This design was run with modified .lib files in place of the original ASAP7 PDK's. Gate delays, capacitances and power were changed (see the excerpt below), so these are not the results of the original ASAP7. The PDK's .lef, .gds and wire RC files are unchanged.

$ cat src/rtl/gpr_file_pkg.sv
// Shared constants for the general-purpose register file: special-register
// addresses, STATUS reset value, writeCommand bit positions and TMR0 timing.
package gpr_file_pkg;

    localparam int DATA_W = 8;
    localparam int ADDR_W = 5;

    localparam logic [ADDR_W-1:0] ADDR_INDF   = 5'h00;
    localparam logic [ADDR_W-1:0] ADDR_TMR0   = 5'h01;
    localparam logic [ADDR_W-1:0] ADDR_PCL    = 5'h02;
    localparam logic [ADDR_W-1:0] ADDR_STATUS = 5'h03;
    localparam logic [ADDR_W-1:0] ADDR_FSR    = 5'h04;
    localparam logic [ADDR_W-1:0] ADDR_STORE0 = 5'h05;

    localparam logic [DATA_W-1:0] STATUS_RST = 8'h18;

    localparam int CMD_ADDR   = 2;
    localparam int CMD_GPR    = 1;
    localparam int CMD_STATUS = 0;

    // Ticks swallowed after a TMR0 write
    localparam logic [1:0] TMR_SUPPRESS = 2'd2;

endpackage

$ cat src/rtl/gpr_file_tmr0_counter.sv
// TMR0 free-running counter: increments once per tick, and after a load
// ignores the next two ticks (plus any tick coinciding with the load).
module tmr0_counter
    import gpr_file_pkg::*;
(
    input  logic              clk,
    input  logic              rst,
    input  logic              tick,
    input  logic              load,
    input  logic [DATA_W-1:0] loadData,
    output logic [DATA_W-1:0] count
);

    logic [1:0] suppressCnt;

    always_ff @(posedge clk or posedge rst) begin
        if (rst) begin
            count       <= '0;
            suppressCnt <= '0;
        end else if (load) begin
            count       <= loadData;
            suppressCnt <= TMR_SUPPRESS;
        end else if (tick) begin
            if (suppressCnt != 2'd0)
                suppressCnt <= suppressCnt - 2'd1;
            else
                count <= count + 8'd1;
        end
    end

endmodule

$ cat src/rtl/gpr_file.sv
// Register file with INDF/TMR0/PCL/STATUS/FSR specials and byte storage.
// Define GPR_BANKING_EN to bank 0x10-0x1F four ways by FSR[6:5].
module gpr_file
    import gpr_file_pkg::*;
(
    input  logic              clk,
    input  logic              rst,
    input  logic [2:0]        writeCommand,
    input  logic [DATA_W-1:0] gprWriteData,
    input  logic [DATA_W-1:0] statusWriteData,
    input  logic              tmrTick,
    output logic [DATA_W-1:0] readData,
    output logic [DATA_W-1:0] statusOut,
    output logic [DATA_W-1:0] fsrOut,
    output logic              pclWriteEn,
    output logic [DATA_W-1:0] pclWriteData
);

    logic [ADDR_W-1:0] addrReg;
    logic [ADDR_W-1:0] effAddr;
    logic [DATA_W-1:0] fsr;
    logic [DATA_W-1:0] status;
    logic [DATA_W-1:0] statusNext;
    logic [DATA_W-1:0] tmr0;
    logic [DATA_W-1:0] storeRd;
    logic              gprWrite;
    logic              storeWrite;

    assign gprWrite   = writeCommand[CMD_GPR];
    assign effAddr    = (addrReg == ADDR_INDF) ? fsr[ADDR_W-1:0] : addrReg;
    assign storeWrite = gprWrite && (effAddr >= ADDR_STORE0);
    assign statusOut  = status;
    assign fsrOut     = fsr;

    tmr0_counter uTmr0 (
        .clk      (clk),
        .rst      (rst),
        .tick     (tmrTick),
        .load     (gprWrite && (effAddr == ADDR_TMR0)),
        .loadData (gprWriteData),
        .count    (tmr0)
    );

`ifdef GPR_BANKING_EN
    // 0x05-0x0F shared; 0x10-0x1F banked by FSR[6:5]
    logic [DATA_W-1:0] sharedMem [0:10];
    logic [DATA_W-1:0] bankMem   [0:63];
    logic [3:0]        sharedIdx;
    logic [5:0]        bankIdx;

    assign sharedIdx = effAddr[3:0] - 4'd5;
    assign bankIdx   = {fsr[6:5], effAddr[3:0]};
    assign storeRd   = effAddr[4] ? bankMem[bankIdx] : sharedMem[sharedIdx];

    always_ff @(posedge clk) begin
        if (storeWrite) begin
            if (effAddr[4])
                bankMem[bankIdx] <= gprWriteData;
            else
                sharedMem[sharedIdx] <= gprWriteData;
        end
    end
`else
    logic [DATA_W-1:0] mem [0:26];
    logic [4:0]        memIdx;

    assign memIdx  = effAddr - ADDR_STORE0;
    assign storeRd = mem[memIdx];

    always_ff @(posedge clk) begin
        if (storeWrite)
            mem[memIdx] <= gprWriteData;
    end
`endif

    // TO/PD (bits 4:3) only change through the write-control STATUS path
    always_comb begin
        statusNext = status;
        if (writeCommand[CMD_STATUS])
            statusNext = statusWriteData;
        if (gprWrite && (effAddr == ADDR_STATUS)) begin
            statusNext[7:5] = gprWriteData[7:5];
            statusNext[4:3] = status[4:3];
            statusNext[2:0] = writeCommand[CMD_STATUS] ? statusWriteData[2:0]
                                                       : gprWriteData[2:0];
        end
    end

    always_ff @(posedge clk or posedge rst) begin
        if (rst) begin
            addrReg      <= '0;
            fsr          <= '0;
            status       <= STATUS_RST;
            pclWriteEn   <= 1'b0;
            pclWriteData <= '0;
        end else begin
            status     <= statusNext;
            pclWriteEn <= gprWrite && (effAddr == ADDR_PCL);
            if (gprWrite && (effAddr == ADDR_PCL))
                pclWriteData <= gprWriteData;
            if (gprWrite && (effAddr == ADDR_FSR))
                fsr <= gprWriteData;
            if (writeCommand[CMD_ADDR])
                addrReg <= gprWriteData[ADDR_W-1:0];
        end
    end

    always_comb begin
        readData = storeRd;
        case (effAddr)
            ADDR_INDF:   readData = '0;
            ADDR_TMR0:   readData = tmr0;
            ADDR_PCL:    readData = '0;
            ADDR_STATUS: readData = status;
            ADDR_FSR:    readData = fsr;
            default:     readData = storeRd;
        endcase
    end

endmodule
$ cat config.mk
export PLATFORM = asap7
export DESIGN_NAME = gpr_file
export DESIGN_NICKNAME = d
export VERILOG_FILES = /design/src/rtl/gpr_file_pkg.sv /design/src/rtl/gpr_file_tmr0_counter.sv /design/src/rtl/gpr_file.sv
export SDC_FILE = /design/constraint.sdc
export NUM_CORES = 1
export LEC_CHECK = 0
export BUFFER_PORTS_ARGS = -buffer_cell BUFx2_ASAP7_75t_R
export CAP_MARGIN = 20
export CORE_ASPECT_RATIO = 2
export CORE_MARGIN = 1
export CORE_UTILIZATION = 55
export CORNER = TC
export CTS_CLUSTER_DIAMETER = 40
export DETAILED_ROUTE_END_ITERATION = 8
export GPL_ROUTABILITY_DRIVEN = 0
export HOLD_SLACK_MARGIN = 2.0
export PLACE_DENSITY = 0.76
export SETUP_SLACK_MARGIN = 50.0
export SYNTH_ARGS = -nofsm -noshare
export SYNTH_HDL_FRONTEND = slang
export SYNTH_SLANG_ARGS = --single-unit
export TC_NLDM_LIB_FILES = /design/modified/asap7sc7p5t_AO_RVT_TT_nldm_211120.lib /design/modified/asap7sc7p5t_INVBUF_RVT_TT_nldm_220122.lib /design/modified/asap7sc7p5t_OA_RVT_TT_nldm_211120.lib /design/modified/asap7sc7p5t_SIMPLE_RVT_TT_nldm_211120.lib /design/modified/asap7sc7p5t_SEQ_RVT_TT_nldm_220123.lib
$ cat constraint.sdc
# times in ps, capacitances in fF
create_clock -name clk -period 1040 [get_ports clk]
set_input_delay 156 -clock clk [delete_from_list [all_inputs] [get_ports clk]]
set_output_delay 156 -clock clk [all_outputs]
set_load 2 [all_outputs]
$ cat asap7_excerpts/config.mk
# From asap7/config.mk (excerpt)
# The design's config.mk overrides what is set with ?=.
export DONT_USE_CELLS          = *x1p*_ASAP7* *xp*_ASAP7*
export DONT_USE_CELLS          += SDF* ICG*
export IO_PLACER_H             ?= M4
export IO_PLACER_V             ?= M5
export MIN_ROUTING_LAYER       ?= M2
export MIN_CLK_ROUTING_LAYER   ?= M4
export MAX_ROUTING_LAYER       ?= M7
$ cat asap7_excerpts/tech.lef
# From asap7/lef/asap7_tech_1x_201209.lef (excerpt)
LAYER M2
  TYPE ROUTING ;
  DIRECTION HORIZONTAL ;
  WIDTH 0.018 ;
  PITCH 0.045 0.036 ;
END M2
LAYER M3
  TYPE ROUTING ;
  DIRECTION VERTICAL ;
  PITCH 0.036 ;
  WIDTH 0.018 ;
END M3
LAYER M4
  TYPE ROUTING ;
  DIRECTION HORIZONTAL ;
  PITCH 0.048 ;
  WIDTH 0.024 ;
END M4
LAYER M5
  TYPE ROUTING ;
  DIRECTION VERTICAL ;
  PITCH 0.048 ;
  WIDTH 0.024 ;
END M5
LAYER M6
  TYPE ROUTING ;
  DIRECTION HORIZONTAL ;
  PITCH 0.064 ;
  WIDTH 0.032 ;
END M6
LAYER M7
  TYPE ROUTING ;
  DIRECTION VERTICAL ;
  PITCH 0.064 ;
  WIDTH 0.032 ;
  TYPE ROUTING ;
  DIRECTION VERTICAL ;
END M7
# From asap7/lef/asap7sc7p5t_28_R_1x_220121a.lef (excerpt)
SITE asap7sc7p5t
  CLASS CORE ;
  SIZE 0.054 BY 0.270 ;
END asap7sc7p5t
$ cat asap7_excerpts/setRC.tcl
# From asap7/setRC.tcl (excerpt)
# kohm/um and fF/um, for estimates until the routed wires are extracted.
set_layer_rc -layer M2 -resistance 4.62311E-02 -capacitance 1.84542E-01
set_layer_rc -layer M3 -resistance 3.63251E-02 -capacitance 1.53955E-01
set_layer_rc -layer M4 -resistance 2.03083E-02 -capacitance 1.89434E-01
set_layer_rc -layer M5 -resistance 1.93005E-02 -capacitance 1.71593E-01
set_layer_rc -layer M6 -resistance 1.18619E-02 -capacitance 1.76146E-01
set_layer_rc -layer M7 -resistance 1.25311E-02 -capacitance 1.47030E-01
set_wire_rc -signal -resistance 3.23151E-02 -capacitance 1.73323E-01
set_wire_rc -clock -resistance 5.13971E-02 -capacitance 1.44549E-01
$ cat asap7_excerpts/modified/cells.lib
/* Modified .lib (not the original ASAP7 values) */
/* An excerpt, not the whole library; the values are the modified ones that the flow read. It holds,
   for a selection of cell families, the type with the most total area after synthesis. Some cells
   of the worst setup path after layout are included. Delay tables are given for some arcs of that
   path, cut to the rows and columns near its slews and loads. Where several tables fit an arc's
   edges, the slowest sets its delay; tables that set no delay on this path are left out. Further
   tables are examples, with their first few index points only. All files have the units and
   conditions of the first. Everything else is left out. */
/* /design/modified/asap7sc7p5t_AO_RVT_TT_nldm_211120.lib (modified) */
library (asap7sc7p5t_AO_RVT_TT_nldm_211120) {
  delay_model : table_lookup;
  capacitive_load_unit (1,ff);
  leakage_power_unit : "1pW";
  time_unit : "1ps";
  voltage_unit : "1V";
  input_threshold_pct_fall : 50;
  input_threshold_pct_rise : 50;
  nom_voltage : 0.7;
  output_threshold_pct_fall : 50;
  output_threshold_pct_rise : 50;
  slew_lower_threshold_pct_fall : 10;
  slew_lower_threshold_pct_rise : 10;
  slew_upper_threshold_pct_fall : 90;
  slew_upper_threshold_pct_rise : 90;
  lu_table_template (delay_template_7x7_x1) {
    variable_1 : input_net_transition;
    variable_2 : total_output_net_capacitance;
  }
  cell (AO221x1_ASAP7_75t_R) {
    area : 0.1458;
    leakage_power () {
      value : 265.8;
    }
    pin (Y) {
      direction : output;
      function : "(A1 * A2) + (B1 * B2) + (C)";
      timing () {
        related_pin : "B2";
        timing_sense : positive_unate;
        timing_type : combinational;
        when : "(A1 * !A2 * B1 * !C)";
        cell_fall (delay_template_7x7_x1) {
          index_1 ("80, 160");
          index_2 ("0.72, 1.44, 2.88");
          values ( \
            "54.956, 59.4353, 66.6703", \
            "69.1514, 73.8516, 81.1885" \
          );
        }
      }
    }
    pin (A1) {
      direction : input;
      capacitance : 0.476629;
    }
    pin (A2) {
      direction : input;
      capacitance : 0.441982;
    }
    pin (B1) {
      direction : input;
      capacitance : 0.523014;
    }
    pin (B2) {
      direction : input;
      capacitance : 0.489804;
    }
    pin (C) {
      direction : input;
      capacitance : 0.486475;
    }
  }
}
/* /design/modified/asap7sc7p5t_INVBUF_RVT_TT_nldm_220122.lib (modified) */
library (asap7sc7p5t_INVBUF_RVT_TT_nldm_211120) {
  lu_table_template (delay_template_7x7_x1) {
    variable_1 : input_net_transition;
    variable_2 : total_output_net_capacitance;
  }
  cell (BUFx2_ASAP7_75t_R) {
    area : 0.0729;
    leakage_power () {
      value : 211.46;
    }
    pin (Y) {
      direction : output;
      function : "A";
    }
    pin (A) {
      direction : input;
      capacitance : 0.45948;
    }
  }
  cell (BUFx3_ASAP7_75t_R) {
    area : 0.08748;
    pin (Y) {
      direction : output;
      function : "A";
      timing () {
        related_pin : "A";
        timing_sense : positive_unate;
        timing_type : combinational;
        cell_rise (delay_template_7x7_x1) {
          index_1 ("20, 40, 80");
          index_2 ("1.44, 2.88, 5.76");
          values ( \
            "34.6788, 38.71, 45.8337", \
            "43.5661, 47.7173, 54.9602", \
            "55.5616, 59.9388, 67.2488" \
          );
        }
      }
    }
    pin (A) {
      direction : input;
      capacitance : 0.541447;
    }
  }
  cell (INVx1_ASAP7_75t_R) {
    area : 0.04374;
    leakage_power () {
      value : 70.0876;
    }
    pin (Y) {
      direction : output;
      function : "!A";
      timing () {
        related_pin : "A";
        timing_sense : negative_unate;
        timing_type : combinational;
        cell_rise (delay_template_7x7_x1) {
          index_1 ("5, 10, 20");
          index_2 ("0.72, 1.44, 2.88");
          values ( \
            "10.0844, 14.3682, 22.7402", \
            "12.7011, 16.9592, 25.2768", \
            "16.9261, 22.2922, 30.9003" \
          );
        }
      }
    }
    pin (A) {
      direction : input;
      capacitance : 0.626127;
    }
  }
}
/* /design/modified/asap7sc7p5t_OA_RVT_TT_nldm_211120.lib (modified) */
library (asap7sc7p5t_OA_RVT_TT_nldm_211120) {
  lu_table_template (delay_template_7x7_x1) {
    variable_1 : input_net_transition;
    variable_2 : total_output_net_capacitance;
  }
  power_lut_template (power_template_7x7_x1) {
    variable_1 : input_transition_time;
    variable_2 : total_output_net_capacitance;
  }
  cell (OA21x2_ASAP7_75t_R) {
    area : 0.10206;
    leakage_power () {
      value : 405.434;
    }
    pin (Y) {
      direction : output;
      function : "(A1 * B) + (A2 * B)";
      internal_power () {
        related_pin : "B";
        when : "(!A1 * A2)";
        rise_power (power_template_7x7_x1) {
          index_1 ("5, 10");
          index_2 ("1.44, 2.88, 5.76");
          values ( \
            "0.255732, 0.26809, 0.280628", \
            "0.25028, 0.262265, 0.275124" \
          );
        }
      }
    }
    pin (A1) {
      direction : input;
      capacitance : 0.599059;
    }
    pin (A2) {
      direction : input;
      capacitance : 0.631682;
    }
    pin (B) {
      direction : input;
      capacitance : 0.618466;
    }
  }
  cell (OAI21x1_ASAP7_75t_R) {
    area : 0.11664;
    pin (Y) {
      direction : output;
      function : "(!A1 * !A2) + (!B)";
      timing () {
        related_pin : "A2";
        timing_sense : negative_unate;
        timing_type : combinational;
        cell_rise (delay_template_7x7_x1) {
          index_1 ("20, 40");
          index_2 ("0.72, 1.44");
          values ( \
            "24.0691, 29.2548", \
            "30.2105, 36.4002" \
          );
        }
      }
    }
    pin (A1) {
      direction : input;
      capacitance : 1.20139;
    }
    pin (A2) {
      direction : input;
      capacitance : 1.0287;
    }
    pin (B) {
      direction : input;
      capacitance : 1.35075;
    }
  }
}
/* /design/modified/asap7sc7p5t_SIMPLE_RVT_TT_nldm_211120.lib (modified) */
library (asap7sc7p5t_SIMPLE_RVT_TT_nldm_211120) {
  lu_table_template (delay_template_7x7_x1) {
    variable_1 : input_net_transition;
    variable_2 : total_output_net_capacitance;
  }
  power_lut_template (power_template_7x7_x1) {
    variable_1 : input_transition_time;
    variable_2 : total_output_net_capacitance;
  }
  cell (AND2x2_ASAP7_75t_R) {
    area : 0.08748;
    leakage_power () {
      value : 293.581;
    }
    pin (Y) {
      direction : output;
      function : "(A * B)";
    }
    pin (A) {
      direction : input;
      capacitance : 0.45916;
    }
    pin (B) {
      direction : input;
      capacitance : 0.500006;
    }
  }
  cell (AND3x1_ASAP7_75t_R) {
    area : 0.08748;
    pin (Y) {
      direction : output;
      function : "(A * B * C)";
      timing () {
        related_pin : "C";
        timing_sense : positive_unate;
        timing_type : combinational;
        cell_fall (delay_template_7x7_x1) {
          index_1 ("10, 20, 40, 80");
          index_2 ("0.72, 1.44");
          values ( \
            "26.2721, 30.417", \
            "31.5578, 35.6906", \
            "40.0055, 44.3132", \
            "51.6541, 56.1838" \
          );
        }
      }
    }
    pin (A) {
      direction : input;
      capacitance : 0.560267;
    }
    pin (B) {
      direction : input;
      capacitance : 0.525364;
    }
    pin (C) {
      direction : input;
      capacitance : 0.524675;
    }
  }
  cell (NAND2x1_ASAP7_75t_R) {
    area : 0.08748;
    leakage_power () {
      value : 236.3;
    }
    pin (Y) {
      direction : output;
      function : "(!A) + (!B)";
      internal_power () {
        related_pin : "B";
        rise_power (power_template_7x7_x1) {
          index_1 ("5, 10, 20");
          index_2 ("0.72, 1.44");
          values ( \
            "0.238491, 0.247978", \
            "0.229108, 0.236541", \
            "0.219827, 0.225482" \
          );
        }
      }
    }
    pin (A) {
      direction : input;
      capacitance : 0.821852;
    }
    pin (B) {
      direction : input;
      capacitance : 0.821975;
    }
  }
  cell (NAND3x1_ASAP7_75t_R) {
    area : 0.16038;
    pin (Y) {
      direction : output;
      function : "(!A) + (!B) + (!C)";
      timing () {
        related_pin : "A";
        timing_sense : negative_unate;
        timing_type : combinational;
        cell_fall (delay_template_7x7_x1) {
          index_1 ("20, 40, 80");
          index_2 ("1.44, 2.88, 5.76");
          values ( \
            "14.2177, 19.0427, 27.6412", \
            "18.0343, 24.4349, 34.4929", \
            "22.2775, 31.0526, 44.5188" \
          );
        }
      }
    }
    pin (A) {
      direction : input;
      capacitance : 1.07367;
    }
    pin (B) {
      direction : input;
      capacitance : 1.04607;
    }
    pin (C) {
      direction : input;
      capacitance : 1.00264;
    }
  }
  cell (NOR2x1_ASAP7_75t_R) {
    area : 0.08748;
    leakage_power () {
      value : 141.969;
    }
    pin (Y) {
      direction : output;
      function : "(!A * !B)";
      timing () {
        related_pin : "A";
        timing_sense : negative_unate;
        timing_type : combinational;
        cell_rise (delay_template_7x7_x1) {
          index_1 ("5, 10");
          index_2 ("0.72, 1.44");
          values ( \
            "14.9088, 19.4157", \
            "17.3242, 21.8666" \
          );
        }
      }
    }
    pin (A) {
      direction : input;
      capacitance : 0.710966;
    }
    pin (B) {
      direction : input;
      capacitance : 0.722198;
    }
  }
  cell (OR3x1_ASAP7_75t_R) {
    area : 0.08748;
    leakage_power () {
      value : 121.507;
    }
    pin (Y) {
      direction : output;
      function : "(A) + (B) + (C)";
      timing () {
        related_pin : "C";
        timing_sense : positive_unate;
        timing_type : combinational;
        cell_fall (delay_template_7x7_x1) {
          index_1 ("10, 20, 40");
          index_2 ("0.72, 1.44, 2.88");
          values ( \
            "54.3684, 61.0944, 72.2213", \
            "58.2739, 64.9905, 76.0714", \
            "65.1702, 71.9531, 83.1107" \
          );
        }
      }
    }
    pin (A) {
      direction : input;
      capacitance : 0.550103;
    }
    pin (B) {
      direction : input;
      capacitance : 0.514348;
    }
    pin (C) {
      direction : input;
      capacitance : 0.514614;
    }
  }
  cell (TIEHIx1_ASAP7_75t_R) {
    area : 0.04374;
    leakage_power () {
      value : 1.2188;
    }
    pin (H) {
      direction : output;
      function : "1";
    }
  }
  cell (XNOR2x2_ASAP7_75t_R) {
    area : 0.16038;
    leakage_power () {
      value : 499.093;
    }
    pin (Y) {
      direction : output;
      function : "(A * B) + (!A * !B)";
      timing () {
        related_pin : "A";
        timing_sense : positive_unate;
        timing_type : combinational;
        when : "B";
        cell_rise (delay_template_7x7_x1) {
          index_1 ("5, 10, 20");
          index_2 ("1.44, 2.88, 5.76");
          values ( \
            "29.4942, 34.4718, 43.0199", \
            "31.0493, 36.0262, 44.576", \
            "34.0773, 39.0377, 47.5556" \
          );
        }
      }
    }
    pin (A) {
      direction : input;
      capacitance : 0.953202;
    }
    pin (B) {
      direction : input;
      capacitance : 0.921541;
    }
  }
}
/* /design/modified/asap7sc7p5t_SEQ_RVT_TT_nldm_220123.lib (modified) */
library (asap7sc7p5t_SEQ_RVT_TT_nldm_220123) {
  lu_table_template (delay_template_7x7) {
    variable_1 : input_net_transition;
    variable_2 : total_output_net_capacitance;
  }
  power_lut_template (passive_power_template_7x1) {
    variable_1 : input_transition_time;
  }
  cell (DFFASRHQNx1_ASAP7_75t_R) {
    area : 0.37908;
    pin (QN) {
      direction : output;
      function : "IQN";
      timing () {
        related_pin : "CLK";
        timing_sense : non_unate;
        timing_type : rising_edge;
        cell_rise (delay_template_7x7) {
          index_1 ("20, 40, 80");
          index_2 ("0.72, 1.44");
          values ( \
            "99.768, 108.976", \
            "109.643, 118.823", \
            "123.616, 132.81" \
          );
        }
      }
    }
    pin (CLK) {
      direction : input;
      capacitance : 0.333287;
    }
    pin (D) {
      direction : input;
      capacitance : 0.404409;
    }
    pin (RESETN) {
      direction : input;
      capacitance : 0.532649;
    }
    pin (SETN) {
      direction : input;
      capacitance : 0.777204;
    }
    ff (IQN,IQNN) {
      clear : "!SETN";
      clocked_on : "CLK";
      next_state : "!D";
      preset : "!RESETN";
    }
  }
  cell (DFFHQNx1_ASAP7_75t_R) {
    area : 0.2916;
    leakage_power () {
      value : 496.232;
    }
    pin (QN) {
      direction : output;
      function : "IQN";
    }
    pin (CLK) {
      direction : input;
      capacitance : 0.34181;
      internal_power () {
        when : "(!D * !QN)";
        fall_power (passive_power_template_7x1) {
          index_1 ("5, 10");
          values ( \
            "0.883709, 0.878424" \
          );
        }
      }
    }
    pin (D) {
      direction : input;
      capacitance : 0.402352;
    }
    ff (IQN,IQNN) {
      clocked_on : "CLK";
      next_state : "!D";
    }
  }
}
The following results are with the modified .lib, not the original.
* Word-level counts from Yosys, hierarchy flattened *
Memories as Yosys holds them, arrays and structs flattened.
Cells that the tools add are included.

word-level totals
  word-level logic and storage cells = 47
  memories kept = 1
  register bits after elaboration = 40
  bits in read-only memories = 0
  latch bits = 0
  input port bits = 22
  output and inout port bits = 33
  bits in writable memories = 216

memory list
  name  words  width  rd ports  clocked after memory_dff  write ports  line            source
  mem   27     8      1         0                         1            gpr_file.sv:64  logic [DATA_W-1:0] mem [0:26];

cells by class
  equality and inequality tests = 5
  multiplexer cells = 13
  bitwise gates (word level) = 1
  order comparisons = 1
  div/mod/pow operators = 0
  shift-type cells = 0
  multipliers = 0
  add/sub/neg operators = 3
  reductions and logical operators = 15

operators with widths
  kind                                                                    number
  8-bit 2-to-1 mux                                                        5
  8-bit case mux with 4 select lines                                      1
  5-bit by 2-bit == test with 1-bit output (second input constant)        2
  5-bit logical NOT                                                       2
  8-bit by 1-bit adder with 8-bit output (second input constant)          1
  2-bit nonzero test                                                      4
  2-bit 2-to-1 mux                                                        3
  2-bit AND reduction                                                     3
  5-bit by 1-bit == test with 1-bit output (second input constant)        1
  5-bit by 3-bit == test with 1-bit output (second input constant)        1
  5-bit by 3-bit >= comparator with 1-bit output (second input constant)  1
  1-bit logical AND                                                       5
  5-bit 2-to-1 mux                                                        1
  5-bit by 3-bit subtractor with 5-bit output (second input constant)     1
  3-bit 2-to-1 mux                                                        1
  1-bit 2-to-1 mux                                                        2
  2-bit by 1-bit != test with 1-bit output (second input constant)        1
  2-bit OR reduction                                                      1
  2-bit by 1-bit subtractor with 2-bit output (second input constant)     1
  1-bit NOT                                                               1

* Logic depth before layout (Yosys ltp) *
  depth in word-level cells = 6
  depth in mapped cells = 12
  gate-level depth less buffers = 7

* Modules after synthesis *
Synthesis repeated with hierarchy kept, for this count alone.

unflattened totals
  cell total of the unflattened synthesis = 1418
  area, all modules = 186.405 um^2

modules (own cells, without submodules)
  module        seq. area each (um^2)  times used  area each (um^2)  cells each
  gpr_file      74.358                 1           178.299           1360
  tmr0_counter  3.791                  1           8.106             58

* Least setup slack after synthesis *
No wires, ideal clock.

  path type = register to output
  start = reg addrReg[1]
  end = out readData[1]
  path buffers = 3
  arrival time = 599.2 ps
  slack = 284.8 ps
  cell stages (with the launch flop) = 10
  cell sequence = DFFASRHQNx1 BUFx6f NAND3x2 OA31x2 BUFx3 BUFx2 OR3x1 OA222x2 INVx1 OR3x1

on the way
  word-level cells in the longest chain between the ends = 5
  elaborated cells on any way between the ends = 11
  classes of those cells = 1 x add/sub; 4 x eq/ne; 2 x mux; 3 x reduce/logical; 1 x memory

RTL lines
  item                                                                 line             source
  start, declared                                                      gpr_file.sv:19   logic [ADDR_W-1:0] addrReg;
  start signal, assigned                                               gpr_file.sv:104  addrReg <= gprWriteData[ADDR_W-1:0];
  5-bit logical NOT                                                    gpr_file.sv:30   assign effAddr = (addrReg == ADDR_INDF) ? fsr[ADDR_W-1:0] : addrReg;
  5-bit 2-to-1 mux (*)                                                 gpr_file.sv:30
  5-bit by 3-bit subtractor with 5-bit output (tied with other cells)  gpr_file.sv:67   assign memIdx = effAddr - ADDR_STORE0;
  memory read 27 x 8 bit or 2-bit OR reduction (tied branches)         -
  8-bit case mux with 4 select lines (*)                               gpr_file.sv:110  case (effAddr)
  end, declared                                                        gpr_file.sv:12   output logic [DATA_W-1:0] readData,

Every way passes the cells marked *; elsewhere a longest branch is shown, timed or not.

* Final worst setup path *
  start = reg addrReg[4]
  end = out readData[6]

Same word-level chain as after synthesis.

* Cells and area after synthesis, for the excerpt's cell types *
instances and area
  library cell                   number  area of all instances (um^2)
  DFFHQNx1                       216     62.986
  OA21x2                         220     22.453
  NAND2x1                        256     22.395
  DFFASRHQNx1                    40      15.163
  AO221x1                        59      8.602
  AND2x2                         62      5.424
  BUFx2                          69      5.030
  AND3x1                         37      3.237
  BUFx3                          37      3.237
  INVx1                          71      3.106
  NOR2x1                         31      2.712
  OR3x1                          26      2.274
  NAND3x1                        8       1.283
  OAI21x1                        10      1.166
  XNOR2x2                        4       0.642
  TIEHIx1                        1       0.044
  types not in the excerpt (28)  244     30.749
  all cells                      1391    190.502

* Cell delays on the worst setup path of the routed design *
Loads are pin plus wire capacitance. Wire resistance can move a delay away from a plain table lookup.

launch
  path type = register to output
  clock arrival at the launching flip-flop = 146.1 ps

arcs
  library cell  arc      edges       input wire delay (ps)  input transition (ps)  fanout  load (fF)  cell delay (ps)
  DFFASRHQNx1   CLK->QN  rise->rise  0.0                    28.7                   2       1.40       112.7
  BUFx3         A->Y     rise->rise  0.1                    45.6                   4       3.73       51.4
  BUFx3         A->Y     rise->rise  0.3                    27.8                   4       4.89       47.1
  NAND3x1       A->Y     rise->fall  0.4                    32.8                   2       2.13       19.4
  OR3x1         C->Y     fall->fall  0.1                    25.1                   1       1.54       67.5
  BUFx6f        A->Y     fall->fall  0.2                    34.1                   44      31.79      59.6
  AO221x1       B2->Y    fall->fall  29.7                   118.8                  1       1.29       65.4
  AND3x1        C->Y     fall->fall  0.3                    21.7                   1       1.20       34.9
  OA21x2        A2->Y    fall->fall  0.2                    19.0                   1       1.40       47.3
  OR3x1         C->Y     fall->fall  0.2                    18.9                   1       1.16       61.9
  OAI21x1       A2->Y    fall->rise  0.1                    29.0                   1       0.94       28.6
  BUFx2         A->Y     rise->rise  0.1                    42.5                   1       2.17       50.6

at the end point
  arrival time = 824.3 ps
  required time = 884.0 ps
  slack = 59.7 ps

The following results are with the modified .lib, not the original.
==> impl_metrics.csv <==
group,metric,value,unit
clocking,cts_hold_buf,0,
hold_path,hp-start,"statusWriteData[1]",
power,p_comb_share,30.0,%
grt,use_m4,1.895,%
die,dieWidth,15.16,um
run_status,status,"completed",
die,rows,97,
clocking,clockRootBuffer,"BUFx8",
cells_and_area,post_route_cells_drive_above_1_share,35.66,%
power,sw_frac_of_total,22.15,%
route,drt_iter0_markers,334,
route,vias_per_cell,8.108,
power,power.density,6899,nW/um^2
grt,busiest_layer,"M3",
timing,finalMaxSlewViolations,0,
grt,grt.total_usage,12.63,%
timing,grt_setup_unrepaired,"yes",
grt,grt_pass1_vias,11900,
clocking,cts.path.max_buffers,3,
die,dieArea,429.3,um^2
worst_setup_path,r2r_cells,10,
worst_setup_path,startpoint,"addrReg[4]$_DFFE_PP0P_",
clocking,cts.sinks,256,
die,initial_core_util,55.43,%
synth,async_reset_ff_share,15.63,%
route,drc,0,
grt,grt_max_degree,46,
worst_setup_path,path_class,"register to output pin",
route,dr.pass1.iters,5,
cells_and_area,fin_util,59.44,%
power,power.total,0.001409,W
cells_and_area,design_area,204.3,um^2
clocking,cts-htree-levels,1,
synth,synth_cells,1391,
power,leakage,342.7,nW
clocking,clk_latency,148,ps
run,cap_violations,0,
place,placed_cell_area,193.2,um^2
power,power_switching,0.0003121,W
worst_setup_path,start_kind,"register",
worst_setup_path,reg2reg_from,"addrReg[4]$_DFFE_PP0P_",
timing,fmax,1020,MHz
synth,syn_area,190.5,um^2
power,seqPwrFrac,56.9,%
timing,holdWs,23.15,ps
worst_setup_path,cp.arrival,824,ps
cells_and_area,num-nets-final,1464,
die,coreArea,343.7,um^2
route,wl_m2,1395,um
synth,yosysSeqAreaShare,41.02,%
grt,grt_use_m2,24.92,%
timing,maxSlewHeadroom,15.09,%
timing,final.setup.tns,0,ps
timing,finalCritPeriodShare,94.26,%
place,dp_hpwl,2975,um
worst_setup_path,critPathCaptureType,"output pin",
route,wl_m3,2615,um
timing,finClkSkew,11.90,ps
timing,finalSetupViolations,0,
worst_setup_path,reg2reg_to,"mem[21][3]$_DFFE_PP_",
grt,grt_first_pass_wirelength,6743,um
route,drtAntennaViolNets,0,
cells_and_area,diodes,0,
route,wirelength,4649,um
die,ios,55,
timing,hold_violations,0,
power,intPower,0.001097,W
synth,synth_cell_types,44,
route,vias,13330,
clocking,clk_pin_slew,30,ps
route,wl_m4,434,um
clocking,cts_tree,"done",
synth,synth-seq-cells,256,
worst_setup_path,crit_end,"readData[6]",
place,portBuffers,54,
cells_and_area,num-fill-cells,1702,
grt,grt.m3_usage,30.04,%
hold_path,hold_path_depth,2,
clocking,numCtsBuffers,14,
grt,overflow,0,
timing,fin_crit,980.3,ps
route,wl_per_cell,2.828,um
worst_setup_path,worstPathRequired,884,ps
power,pwr-share-clk,13.1,%
hold_path,hold_class,"primary input to register",
synth,synth-main-ff-cell,"DFFHQNx1",
die,die_h,28.32,um
synth,synth.avg_cell_area,0.1370,um^2
worst_setup_path,cp_max_fo,44,
worst_setup_path,r2r_setup_slack,221,ps
power,vdd_ir_drop_max,1.962,mV
synth,synth_warnings,1,
cells_and_area,area_growth,7.225,%
timing,tightest_slew,271.7,ps
how the worst min path moves through the flow:
stage,endpoint
after detailed placement,mem[12][1]$_DFFE_PP_
after global placement,mem[23][0]$_DFFE_PP_
after CTS,statusOut[2]$_DFFE_PP0P_
after global routing,statusOut[0]$_DFFE_PP0P_
final,statusOut[1]$_DFFE_PP0P_
after floorplan,mem[8][1]$_DFFE_PP_
metrics by stage:
stage	setup slack, ps	std cells
4_1_cts	50.10	1631
3_3_place_gp	101.4	1580
6_report	59.70	1644
5_1_grt	42.38	1644
2_1_floorplan	284.8	1430
3_5_place_dp	97.23	1580
logic make-up (layout without fill, tap and decap cells):
family / Yosys count / after routing / synth area share (%)
XOR/XNOR: 8 / 10 / 0.6735
other: 1 / 40 / 0.02296
flip-flops: 256 / 256 / 41.02
buffers and inverters: 196 / 210 / 7.500
AND/OR/NAND/NOR: 455 / 455 / 21.72
AO/OA/AOI/OAI: 475 / 479 / 29.06
critical path, stage by stage, from the launching register on:
cell and delay (ps):
DFFASRHQNx1 113, BUFx3 51, BUFx3 47, NAND3x1 19
OR3x1 67, BUFx6f 60, AO221x1 65, AND3x1 35
OA21x2 47, OR3x1 62, OAI21x1 29, BUFx2 51
power groups by stage:
| stage | Clock [W] | Combinational, W | Sequential [W] |
|---|---|---|---|
| finish | 0.000184 | 0.000423 | 0.000801 |
| global route | 0.000192 | 0.000437 | 0.000807 |
| CTS | 0.000184 | 0.000416 | 0.000801 |
| detailed placement | 0 | 0.000404 | 0.000822 |
| global placement | 0 | 0.000401 | 0.000822 |
| floorplan | 0 | 0.000368 | 0.000807 |
layout make-up:
cell class | instances | area (um^2) | share of cell area, %
Inverter | 73 | 3.281 | 1.606
Tap cell | 194 | 5.657 | 2.769
Sequential cell | 256 | 78.15 | 38.26
Timing Repair Buffer | 113 | 10.80 | 5.289
Multi-Input combinational cell | 944 | 99.16 | 48.54
Tie cell | 40 | 1.750 | 0.8565
Clock inverter | 3 | 0.3499 | 0.1713
Clock buffer | 21 | 5.118 | 2.505
what timing repair did:
action / CTS / global route
pin swaps: 4 / 4
endpoints found under the hold margin: 0 / 0
setup buffers: 23 / 8
resized for setup: 12 / 30
endpoints found under the setup margin: 8 / 8
gates cloned: 4 / 5
metal layers:
layer	vias to the layer above	share of wire (%)
M4	140	9.3
M6	2	0
M7	-	0.065
M1	4842	-
M3	917	56
M5	4	4.3
M2	7424	30
flip-flops by register name, indices dropped and copies added (netlist names):
name,count
uTmr0.count,8
statusOut,8
mem,216
fsrOut,8
pclWriteEn,1
pclWriteData,8
addrReg,5
uTmr0.suppressCnt,2
synthesized netlist by cell type, types with 16 or more instances:
cell type / instances / area share, %
AND3x1: 37 / 1.7
AO21x1: 73 / 3.4
BUFx2: 69 / 2.6
DFFASRHQNx1: 40 / 8.0
INVx1: 71 / 1.6
AOI21x1: 35 / 2.1
OA211x2: 25 / 1.5
AOI211x1: 16 / 1.5
DFFHQNx1: 216 / 33
OA21x2: 220 / 12
NOR2x1: 31 / 1.4
NAND2x1: 256 / 12
OR3x1: 26 / 1.2
AO221x1: 59 / 4.5
BUFx3: 37 / 1.7
AND2x2: 62 / 2.8
layout by cell type (no fill, tap or decap), types with 16 or more instances in the layout:
master and instances:
NOR2x1 31, OA211x2 25, TIEHIx1 40, OA21x2 220, BUFx6f 20, BUFx2 56, AO21x1 71, AND2x2 61
OR3x1 24, INVx1 68, AOI211x1 16, AND3x1 37, NAND2x1 256, DFFHQNx1 216, BUFx3 33, AO221x1 59
DFFASRHQNx1 40, AOI21x1 35
(Power assumes the default switching activity.)
